<file path="config.mk">
export PLATFORM = ihp-sg13g2
export DESIGN_NAME = down_count_timer
export DESIGN_NICKNAME = d
export VERILOG_FILES = /design/src/rtl/dct_pkg.sv /design/src/rtl/dct_prescaler.sv /design/src/rtl/down_count_timer.sv
export SDC_FILE = /design/constraint.sdc
export NUM_CORES = 1
export LEC_CHECK = 0
export BUFFER_PORTS_ARGS = -buffer_cell sg13g2_buf_2
export CORE_AREA = 17 17 80 83
export CTS_BUF_LIST = sg13g2_buf_4
export CTS_CLUSTER_DIAMETER = 200
export DETAILED_ROUTE_END_ITERATION = 10
export DIE_AREA = 0 0 97 100
export PLACE_DENSITY = 0.56
export SLEW_MARGIN = 10
export SYNTH_ARGS = -nofsm -noshare
export SYNTH_HDL_FRONTEND = slang
export SYNTH_SLANG_ARGS = --single-unit
</file>
<file path="constraint.sdc">
create_clock -name clk -period 0.9 [get_ports clk]
set_input_delay 0.09 -clock clk [delete_from_list [all_inputs] [get_ports clk]]
set_output_delay 0.09 -clock clk [all_outputs]
set_load 0.03 [all_outputs]
</file>
<file path="src/rtl/dct_pkg.sv">
// Shared types and defaults for the loadable down-count timer.
// Optional prescaler is enabled with the DCT_PRESCALE_EN macro.
package dct_pkg;

  typedef enum logic [1:0] {
    IDLE    = 2'd0,
    RUN     = 2'd1,
    EXPIRED = 2'd2
  } dct_state_e;

  localparam int DCT_WIDTH    = 4;
  localparam int DCT_PRESCALE = 4;

  function automatic int dct_cnt_w(input int prescale);
    return (prescale > 1) ? $clog2(prescale) : 1;
  endfunction

endpackage

</file>
<file path="src/rtl/dct_prescaler.sv">
// Tick generator: one tick every PRESCALE enabled cycles.
// Built only when DCT_PRESCALE_EN is defined.
module dct_prescaler
  import dct_pkg::*;
#(
  parameter int PRESCALE = DCT_PRESCALE
) (
  input  logic clk,
  input  logic reset,
  input  logic clr,
  input  logic en_i,
  output logic tick_o
);

  localparam int CW = dct_cnt_w(PRESCALE);
  localparam logic [CW-1:0] LAST = CW'(PRESCALE - 1);

  logic [CW-1:0] cnt_q;
  logic [CW-1:0] cnt_d;

  assign tick_o = en_i && (cnt_q == LAST);

  always_comb begin
    cnt_d = cnt_q;
    if (clr) begin
      cnt_d = '0;
    end else if (en_i) begin
      cnt_d = tick_o ? '0 : cnt_q + 1'b1;
    end
  end

  always_ff @(posedge clk) begin
    if (reset) begin
      cnt_q <= '0;
    end else begin
      cnt_q <= cnt_d;
    end
  end

endmodule

</file>
<file path="src/rtl/down_count_timer.sv">
// Loadable down-counter/timer with one-shot or auto-reload mode.
// Define DCT_PRESCALE_EN to divide the count tick by PRESCALE.
module down_count_timer
  import dct_pkg::*;
#(
  parameter int WIDTH    = DCT_WIDTH,
  parameter int PRESCALE = DCT_PRESCALE
) (
  input  logic             clk,
  input  logic             reset,
  input  logic             load,
  input  logic [WIDTH-1:0] load_val,
  input  logic             auto_reload,
  input  logic             en,
  input  logic             stop,
  output logic [WIDTH-1:0] q,
  output logic             busy,
  output logic             expired,
  output logic             tc_pulse
);

  localparam logic [WIDTH-1:0] ONE = {{(WIDTH-1){1'b0}}, 1'b1};

  generate
    if (PRESCALE < 1) begin : g_bad_prescale
      $error("PRESCALE must be >= 1");
    end
  endgenerate

  dct_state_e       state_q;
  dct_state_e       state_d;
  logic [WIDTH-1:0] q_q;
  logic [WIDTH-1:0] q_d;
  logic [WIDTH-1:0] reload_q;
  logic [WIDTH-1:0] reload_d;
  logic             mode_q;
  logic             mode_d;
  logic             tc_q;
  logic             tc_d;
  logic             tick;

`ifdef DCT_PRESCALE_EN
  dct_prescaler #(
    .PRESCALE (PRESCALE)
  ) u_prescaler (
    .clk    (clk),
    .reset  (reset),
    .clr    (load | stop),
    .en_i   (en && (state_q == RUN)),
    .tick_o (tick)
  );
`else
  assign tick = en;
`endif

  always_comb begin
    state_d  = state_q;
    q_d      = q_q;
    reload_d = reload_q;
    mode_d   = mode_q;
    tc_d     = 1'b0;
    if (load) begin
      q_d      = load_val;
      reload_d = load_val;
      mode_d   = auto_reload;
      state_d  = (load_val != '0) ? RUN : IDLE;
    end else if (stop) begin
      state_d = IDLE;
    end else if ((state_q == RUN) && tick) begin
      if (q_q > ONE) begin
        q_d = q_q - ONE;
      end else if (mode_q) begin
        q_d  = reload_q;
        tc_d = 1'b1;
      end else begin
        // terminal count; q parks at zero, never wraps
        q_d     = '0;
        state_d = EXPIRED;
        tc_d    = 1'b1;
      end
    end
  end

  always_ff @(posedge clk) begin
    if (reset) begin
      state_q  <= IDLE;
      q_q      <= '0;
      reload_q <= '0;
      mode_q   <= 1'b0;
      tc_q     <= 1'b0;
    end else begin
      state_q  <= state_d;
      q_q      <= q_d;
      reload_q <= reload_d;
      mode_q   <= mode_d;
      tc_q     <= tc_d;
    end
  end

  assign q        = q_q;
  assign busy     = (state_q == RUN);
  assign expired  = (state_q == EXPIRED);
  assign tc_pulse = tc_q;

endmodule
</file>
# == Word-level counts from Yosys, hierarchy flattened ==
# Cells that the tools add are included.
# word_totals
reg_bits,12
latchBits,0
mem_bits_rw,0
rom_bits,0
out_inout_bits,7
word_cells,32
n_memories,0
# op_classes
add_sub_neg,1
n_mul,0
div_mod_pow,0
magnitude_cmp,1
eq_ne,5
shifts,0
mux,12
bitwise,1
n_reduce_logical,7
# op_table
cell,count
4-bit 2-to-1 mux,5
2-bit 2-to-1 mux,5
3-bit != test (second input constant),2
4-bit by 1-bit greater-than comparator with 1-bit output (second input constant),1
4-bit nonzero test,1
4-bit OR reduction,1
4-bit by 1-bit subtractor with 4-bit output (second input constant),1
3-bit AND reduction,1
3-bit nonzero test,1
2-bit by 1-bit equality test with 1-bit output (second input constant),1
2-bit equality test (second input constant),1
1-bit 2-to-1 mux,2
2-bit != test (second input constant),1
2-bit AND reduction,1
2-bit nonzero test,1
1-bit logical AND,1
1-bit inverter,1

# == Longest topological paths before layout ==
# Gate-level depths: netlist (run 1).
# depth
depth_word,5
mapped_depth,5
ltp_nobuf,4

# == Least setup slack after synthesis (run 1) ==
# Ideal clock, no wire load.
# synth_timing
path_type,reg2reg
startpoint,"register q_q[2], in the netlist q[2]"
endpoint,"register q_q[0], in the netlist q[0]"
setup_time_ns,0.116
arrival_time_ns,0.827
required_ns,0.784
slack_ns,-0.043
stages_incl_launch_ff,5
path_cell_list,dfrbpq_1 nor3_2 mux2_1 nor4_1 or3_1
# synth_via
elab_chain_cells,5
# synth_rtl
element,line,rtl
"start, declared",down_count_timer.sv:32,logic [WIDTH-1:0] q_q;
"start signal, assigned",down_count_timer.sv:93,q_q <= q_d;
4-bit by 1-bit greater-than comparator with 1-bit output,down_count_timer.sv:70,if (q_q > ONE) begin
4-bit 2-to-1 mux,down_count_timer.sv:70,
4-bit 2-to-1 mux,down_count_timer.sv:69,end else if ((state_q == RUN) && tick) begin
4-bit 2-to-1 mux,down_count_timer.sv:67,end else if (stop) begin
4-bit 2-to-1 mux,down_count_timer.sv:62,if (load) begin
# No other way between the ends. The select of a mux whose other input is x is not followed.
# A chain may end at the register's enable or synchronous reset.

# == Final worst setup path (run 1) ==
# Same ends and word-level chain as after synthesis.

==> impl_metrics.yaml, run 1 <==
setup_path:
  endpoint_kind: "flop"
  crit_family: "simple AND/OR/NAND/NOR gates"
  startpoint_type: "flop"
  slowest_stage: "dfrbpq_2"
  r2r-end: "q[0]"
  cp_num_buf_inv: 0
  worstSetupPathType: "reg -> reg"
  cp_cell_sequence: "nor3_2 -> mux2_1 -> nor4_2 -> or3_1"
  regToRegStartpoint: "q[2]"
  arrival_ns: 0.90
  required_ns: 0.96
  r2r_slack_ns: 0.05
  critPathMaxFanout: 5
  cpPeakStageDelay_ns: 0.21
  rr_worst_depth: 4
placement:
  portBuffers: 16
  preCtsSetupSlack_ns: 0.02737
  dp_cells: 114
  hpwl_microns: 1892
  globalplace.congestion: 0.4892
sta:
  fmax_mhz: 1182
  finalMaxSlewViolations: 0
  fin_hold_ws_ns: 0.06524
  tightest_slew_ns: 0.1414
  finalHoldViolCount: 0
  min_period_ns: 0.8461
  fanout_violations: 0
  fin_skew_ns: 0.004739
  maxSlewHeadroom_pct: 94.36
  rsz0062_at_grt: "true"
  setup_viol: 0
  setup_slack_ns: 0.05392
  period_share_pct: 94.01
min_path:
  worst_hold_path.endpoint: "state_q[1]"
  min_path_type: "in -> reg"
  holdPathStages: 2
  hold_start: "stop"
routing:
  firstDrtPassIters: 4
  dr.first_iter.drc_count: 43
  num_vias: 652
  drcViolationCount: 0
  wl_metal4_microns: 60
  postRouteAntennaNets: 0
  wl_metal3_microns: 1162
  viasPerCell: 5.388
  drt-total-wl_microns: 2385
  route.detailed.wl_per_inst_microns: 19.71
  wl_metal2_microns: 1162
clock_network:
  postCtsHoldBufs: 0
  cts_buffers: 3
  cts_tree: "done"
  worstSkewPairLatency_ns: 0.17
  clock-sinks: 12
  root_buffer: "buf_4"
  cts_buffer_depth: 2
  path_clk_slew_ns: 0.04
  cts_htree_levels: 1
logic_synthesis:
  syn_area_per_cell_sq_um: 15.28
  synth_area_sq_mm: 0.001237
  yosysSeqAreaShare_pct: 47.51
  yosys_register_bits: 12
  netlist_instances: 81
  yosysWarnings: 1
  synth.distinct_cells: 24
final_layout:
  final_cell_mix: "18 x buf_2, 12 x tiehi, 10 x buf_1"
  instances_no_fill: 121
  fin_nets: 132
  n_antenna_cell: 0
  drive_gt1_share_pct: 27.27
  area_growth_pct: 30.21
  final_common_cell: "buf_2"
grt:
  grt_pass1_wl_microns: 4125
  grt-ovfl-total: 0
  grt_pass1_vias: 687
  antenna_found_initial: 0
  grt_usage_pct: 3.978
  grt_max_degree: 9
power_and_ir_drop:
  ir_drop_mv: 3.838
  p_per_area_mw_per_mm2: 711.5
  p_leak_nw: 138.5
run_status:
  status: "finished, final reports clean"
floorplan:
  initial_utilization_pct: 32.79
  tapCellCount: 0
  io_pins: 17
  die_h_microns: 100
  fp.coreArea_sq_mm: 0.003774
  die_w_microns: 97
  die-area_sq_mm: 0.009700
  rows: 16
run:
  maxCapViolCount: 0
-- where the power goes --
| part | internal (W) | switching [W] | total (W) |
|---|---|---|---|
| logic | 0.0000595 | 0.0000773 | 0.000137 |
| clock network | 0.000126 | 0.000119 | 0.000245 |
| registers | 0.000750 | 0.0000139 | 0.000764 |
| total | 0.000936 | 0.000210 | 0.00115 |
-- how the worst max path moves through the flow --
| stage | endpoint | slack (ns) | startpoint | depth (start not counted) |
|---|---|---|---|---|
| after floorplan | q[0] | 0.01 | q[2] | 4 |
| after global placement | q[0] | 0.06 | q[2] | 4 |
| after detailed placement | q[0] | 0.03 | q[2] | 4 |
| after CTS | q[0] | 0.01 | q[2] | 4 |
| after global routing | q[2] | -0.01 | state_q[0] | 4 |
| final | q[0] | 0.05 | q[2] | 4 |
-- through the flow --
step                      instance area [sq um]  total power (W)  utilization [%]  setup TNS [ns]
after floorplan                            1323        0.0008507                -               0
after global placement                     1511        0.0009012            40.05               0
after detailed placement                   1511        0.0009027            40.05               0
after CTS                                  1560         0.001148            41.35               0
after global routing                       1611         0.001198            42.69        -0.02026
final                                      1611         0.001146            42.69               0
-- cells by family after synthesis --
| kind of cell | synth area share [%] |
|---|---|
| mux | 2.933 |
| compound gates | 10.41 |
| buf+inv | 3.812 |
| simple gates | 34.75 |
| flops | 47.51 |
| other cells | 0.5865 |
-- cell usage after synthesis --
cell      number  area, sq um
and2_1         2        18.14
or2_1          1        9.072
a21oi_1        8        72.58
nor4_1         5        54.43
dfrbpq_1      12        587.9
nor3_1         3        27.22
nor2b_1        2        18.14
nor2_1         5        36.29
mux2_1         2        36.29
nor3_2         1        16.33
nor2b_2        2        25.40
buf_1          1        7.258
nand4_1        1        10.89
or3_1          1        12.70
nand3_1        5        45.36
tiehi          1        7.258
inv_1          4        21.77
nor4_2         1        21.77
nand2_1        8        58.06
a22oi_1        1        10.85
buf_2          2        18.14
o21ai_1        5        45.36
nand2b_1       7        63.50
and3_1         1        12.70
-- what timing repair did --
| item | in CTS | in global routing |
|---|---|---|
| setup buffers | 0 | 3 |
| setup endpoints to repair | 0 | 4 |
| resized for setup | 0 | 5 |
-- state kept, by name (all words and copies together) (netlist names) --
| register | flops |
|---|---|
| tc_pulse | 1 |
| mode_q | 1 |
| state_q | 2 |
| q | 4 |
| reload_q | 4 |
-- layer usage --
| metal | up-vias | part of all wire, % | global-route usage, % |
|---|---|---|---|
| Metal5 | - | 0 | 0 |
| Metal4 | 0 | 2.5 | 0 |
| Metal3 | 12 | 49 | 6.836 |
| Metal2 | 283 | 49 | 9.430 |
| Metal1 | 357 | - | - |
-- area by class of cell --
| class | instances | area (sq um) |
|---|---|---|
| Multi-Input combinational cell | 61 | 622.3 |
| Inverter | 4 | 21.77 |
| Timing Repair Buffer | 28 | 235.9 |
| Fill cell | 249 | 2163 |
| Clock inverter | 1 | 5.443 |
| Sequential cell | 12 | 595.1 |
| Tie cell | 12 | 87.09 |
| Clock buffer | 3 | 43.55 |
Power figures use the tool's default switching activity.
==> inputs of run 2 (changes only) <==
--- a/config.mk
+++ b/config.mk
@@ -5,12 +5,14 @@
 export SDC_FILE = /design/constraint.sdc
 export NUM_CORES = 1
 export LEC_CHECK = 0
+export ABC_AREA = 0
 export BUFFER_PORTS_ARGS = -buffer_cell sg13g2_buf_2
 export CORE_AREA = 17 17 80 83
 export CTS_BUF_LIST = sg13g2_buf_4
 export CTS_CLUSTER_DIAMETER = 200
 export DETAILED_ROUTE_END_ITERATION = 10
 export DIE_AREA = 0 0 97 100
+export GPL_TIMING_DRIVEN = 0
 export PLACE_DENSITY = 0.56
 export SLEW_MARGIN = 10
 export SYNTH_ARGS = -nofsm -noshare
==> run 2 against run 1 <==
Cell count up 0.83%. Sequential power about the same. Combinational power about the same. Highest routed layer unchanged. Clock power down 2%. Global-route usage down 0.30 points. Worst setup slack worse by 0.028 ns. Critical path depth up 1. First-iteration DRC count up 140%. Via count up 1.7%. Clock-buffer cell count unchanged.
==> impl_metrics.yaml, run 2 (synthesis gave the netlist of run 1 again) <==
run_status:
  status: "finished, final reports clean"
setup_path:
  endpoint_kind: "flop"
  r2r_slack_ns: 0.03
  r2r-end: "q[1]"
  cp_num_buf_inv: 1
  required_ns: 0.95
  rr_worst_depth: 5
  cpPeakStageDelay_ns: 0.21
  startpoint_type: "flop"
  regToRegStartpoint: "q[2]"
  critPathMaxFanout: 6
  worstSetupPathType: "reg -> reg"
  cp_cell_sequence: "buf_1 -> nor2_1 -> mux2_1 -> nor4_1 -> nand2b_1"
  slowest_stage: "dfrbpq_2"
  crit_family: "simple AND/OR/NAND/NOR gates"
  arrival_ns: 0.93
sta:
  fin_hold_ws_ns: 0.06090
  rsz0062_at_grt: "true"
  maxSlewHeadroom_pct: 93.63
  setup_viol: 0
  finalHoldViolCount: 0
  setup_slack_ns: 0.02583
  finalMaxSlewViolations: 0
  fanout_violations: 0
  tightest_slew_ns: 0.1596
  min_period_ns: 0.8742
  fin_skew_ns: 0.004720
  fmax_mhz: 1144
  period_share_pct: 97.13
floorplan:
  die-area_sq_mm: 0.009700
  die_w_microns: 97
  initial_utilization_pct: 32.79
  die_h_microns: 100
  io_pins: 17
  rows: 16
  tapCellCount: 0
  fp.coreArea_sq_mm: 0.003774
power_and_ir_drop:
  p_per_area_mw_per_mm2: 710.8
  p_leak_nw: 138.6
  ir_drop_mv: 3.196
min_path:
  holdPathStages: 2
  worst_hold_path.endpoint: "state_q[1]"
  min_path_type: "in -> reg"
  hold_start: "stop"
routing:
  dr.first_iter.drc_count: 102
  postRouteAntennaNets: 0
  drt-total-wl_microns: 2469
  num_vias: 663
  viasPerCell: 5.434
  route.detailed.wl_per_inst_microns: 20.24
  firstDrtPassIters: 2
  drcViolationCount: 0
placement:
  portBuffers: 16
  globalplace.congestion: 0.4899
  hpwl_microns: 1902
  preCtsSetupSlack_ns: -0.1248
grt:
  grt_max_degree: 9
  grt_pass1_vias: 648
  grt_pass1_wl_microns: 3722
  metal3_usage_pct: 5.735
  antenna_found_initial: 0
  grt-busiest-layer: "Metal2"
  use_metal2_pct: 9.430
  grt-ovfl-total: 0
  metal4_usage_pct: 0.1066
  grt_usage_pct: 3.677
run:
  maxCapViolCount: 0
final_layout:
  final_common_cell: "buf_2"
  utilization_pct: 42.69
  fin_nets: 133
  n_antenna_cell: 0
  final_cell_mix: "19 x buf_2, 12 x tiehi, 10 x buf_1"
  fill_cells: 251
  area_growth_pct: 30.21
  drive_gt1_share_pct: 27.87
clock_network:
  cts_htree_levels: 1
  worstSkewPairLatency_ns: 0.17
  cts_tree: "done"
  root_buffer: "buf_4"
  cts_buffers: 3
  path_clk_slew_ns: 0.05
  cts_buffer_depth: 2
  postCtsHoldBufs: 0
  clock-sinks: 12
## run 2: stage by stage
stage,total power (W),std cells,instance area (sq um),TNS [ns]
6_report,0.001145,122,1611,0
5_1_grt,0.001187,122,1611,-0.03605
4_1_cts,0.001144,117,1564,0
3_5_place_dp,0.0008984,111,1490,-0.5759
3_3_place_gp,0.0008946,108,1468,-0.008910
2_1_floorplan,0.0008507,92,1323,0
## run 2: cell type report
class	count	area, sq um	area share [%]
repair buffers	26	219.5	13.63
inverters	4	21.77	1.351
flip-flops and latches	12	596.9	37.05
clock inverters	1	5.443	0.3378
tie cells	12	87.09	5.405
clock buffers	3	43.55	2.703
plain buffers	3	25.40	1.577
multi-input cells	61	611.5	37.95
## run 2: worst max-delay path by stage
stage | from | slack (ns) | depth (start not counted) | to
finish | q[2] | 0.03 | 5 | q[1]
global route | state_q[0] | -0.04 | 4 | q[2]
CTS | state_q[0] | 0.02 | 4 | q[2]
detailed placement | load | -0.12 | 7 | q[3]
global placement | q[2] | -0.009 | 4 | q[0]
floorplan | q[2] | 0.01 | 4 | q[0]
## run 2: per-layer routing
metal   vias to the layer above  wire length [microns]
Metal3                       10                   1126
Metal1                      359                      -
Metal2                      294                   1280
Metal5                        -                      0
Metal4                        0                     62
## run 2: power breakdown
group | internal (W) | switching [W] | total [W]
clock | 0.000126 | 0.000113 | 0.000239
combinational | 0.0000613 | 0.0000773 | 0.000139
sequential | 0.000752 | 0.0000157 | 0.000767
## run 2: worst register-to-register path, stage by stage (launching register included)
cell and delay, ns:
dfrbpq_2 0.21, buf_1 0.09, nor2_1 0.08, mux2_1 0.17, nor4_1 0.11, nand2b_1 0.10
## run 2: what timing repair did
| action | 4_1_cts | 5_1_grt |
|---|---|---|
| setup buffers | 2 | 5 |
| endpoints found under the setup margin | 1 | 5 |
| gates resized for setup | 1 | 5 |
| pin swaps | 2 | 5 |
==> inputs of run 3 (changes only) <==
--- a/config.mk
+++ b/config.mk
@@ -14,6 +14,7 @@
 export DIE_AREA = 0 0 97 100
 export GPL_TIMING_DRIVEN = 0
 export PLACE_DENSITY = 0.56
+export RECOVER_POWER = 25
 export SLEW_MARGIN = 10
 export SYNTH_ARGS = -nofsm -noshare
 export SYNTH_HDL_FRONTEND = slang
==> run 3 against run 2 <==
Clock power barely moved. First-iteration DRC count unchanged. Maximum frequency barely moved. Cell area down 0.23%. Sequential power is essentially flat. Clock skew hardly changed. Worst hold slack about the same. Wire length down 0.32%. Sequential cell count stayed put. Die area unchanged. Critical path type unchanged. Largest cell class unchanged.
==> impl_metrics.yaml, run 3 (synthesis gave the netlist of run 1 again) <==
setup_path:
  arrival_ns: 0.93
  regToRegStartpoint: "q[2]"
  r2r_slack_ns: 0.03
  r2r-end: "q[1]"
  critPathMaxFanout: 6
  worstSetupPathType: "reg -> reg"
  endpoint_kind: "flop"
  rr_worst_depth: 5
  startpoint_type: "flop"
  required_ns: 0.95
sta:
  period_share_pct: 97.13
  setup_viol: 0
  fin_skew_ns: 0.004590
  rsz0062_at_grt: "true"
  fin_tns_setup_ns: 0
  fmax_mhz: 1144
  finalHoldViolCount: 0
  maxSlewHeadroom_pct: 93.63
  tightest_slew_ns: 0.1596
  fanout_violations: 0
  fin_hold_ws_ns: 0.06091
  min_period_ns: 0.8742
  finalMaxSlewViolations: 0
floorplan:
  tapCellCount: 0
  die_h_microns: 100
  die-area_sq_mm: 0.009700
  fp.coreArea_sq_mm: 0.003774
  io_pins: 17
  die_w_microns: 97
  initial_utilization_pct: 32.79
  rows: 16
final_layout:
  fill_cells: 250
  final_cell_mix: "17 x buf_2, 12 x buf_1, 12 x tiehi"
  drive_gt1_share_pct: 26.23
  n_antenna_cell: 0
  utilization_pct: 42.60
  final_common_cell: "buf_2"
  fin_nets: 133
  area_growth_pct: 29.91
min_path:
  worst_hold_path.endpoint: "state_q[1]"
  hold_start: "stop"
  holdPathStages: 2
  min_path_type: "in -> reg"
grt:
  grt_usage_pct: 3.677
  grt_max_degree: 9
  grt_pass1_wl_microns: 3722
  grt_pass1_vias: 648
  antenna_found_initial: 0
  grt-ovfl-total: 0
clock_network:
  clock-sinks: 12
  cts_tree: "done"
  cts_htree_levels: 1
  worstSkewPairLatency_ns: 0.17
  postCtsHoldBufs: 0
  cts_buffers: 3
  path_clk_slew_ns: 0.05
  cts_buffer_depth: 2
  root_buffer: "buf_4"
routing:
  postRouteAntennaNets: 0
  firstDrtPassIters: 2
  wl_metal4_microns: 62
  dr.first_iter.drc_count: 102
  drcViolationCount: 0
  route.detailed.wl_per_inst_microns: 20.17
  viasPerCell: 5.410
  num_vias: 660
  wl_metal3_microns: 1122
  wl_metal2_microns: 1276
  drt-total-wl_microns: 2461
power_and_ir_drop:
  ir_drop_mv: 3.196
  finalPower_w: 0.001145
  p_per_area_mw_per_mm2: 712.1
  p_leak_nw: 138.9
placement:
  portBuffers: 16
  hpwl_microns: 1902
  globalplace.congestion: 0.4899
run_status:
  status: "finished, final reports clean"
run:
  maxCapViolCount: 0
[run 3: area by class of cell]
class                           instances  area, sq um  share of cell area [%]
Multi-Input combinational cell         61        611.5                   38.04
Sequential cell                        12        596.9                   37.13
Timing Repair Buffer                   26        215.9                   13.43
Tie cell                               12        87.09                   5.418
Clock buffer                            3        43.55                   2.709
Buffer                                  3        25.40                   1.580
Inverter                                4        21.77                   1.354
Clock inverter                          1        5.443                  0.3386
[run 3: how the worst max path moves through the flow]
stage          startpoint  endpoint  slack (ns)  cells past startpoint
3_3_place_gp         q[2]      q[0]      -0.009                      4
5_1_grt        state_q[0]      q[2]       -0.04                      4
2_1_floorplan        q[2]      q[0]        0.01                      4
6_report             q[2]      q[1]        0.03                      5
3_5_place_dp         load      q[3]       -0.12                      7
4_1_cts        state_q[0]      q[2]        0.02                      4
[run 3: layer usage]
metal	vias up	part of all wire (%)	GRT usage, %
Metal3	10	46	5.735
Metal2	291	52	9.430
Metal1	359	-	-
Metal5	-	0	0
Metal4	0	2.5	0.1066
[run 3: where the power goes]
part	switching, W	internal (W)
clock network	0.000113	0.000126
logic	0.0000773	0.0000607
registers	0.0000157	0.000752
[run 3: worst max-delay path, cell delays in order (launching register included)]
cell,delay [ns]
dfrbpq_2,0.21
buf_1,0.09
nor2_1,0.08
mux2_1,0.17
nor4_1,0.11
nand2b_1,0.10
[run 3: repair_timing]
item	4_1_cts	5_1_grt
endpoints found under the setup margin	1	5
hold endpoints to repair	0	0
gates resized for setup	1	5
pin swaps	2	5
setup buffers	2	5
[run 3: stage by stage]
stage / worst slack, ns / instance area [sq um] / cells
after floorplan: 0.01249 / 1323 / 92
after global placement: -0.008910 / 1468 / 108
after detailed placement: -0.1248 / 1490 / 111
after CTS: 0.01612 / 1564 / 117
after global routing: -0.03605 / 1608 / 122
final: 0.02579 / 1608 / 122
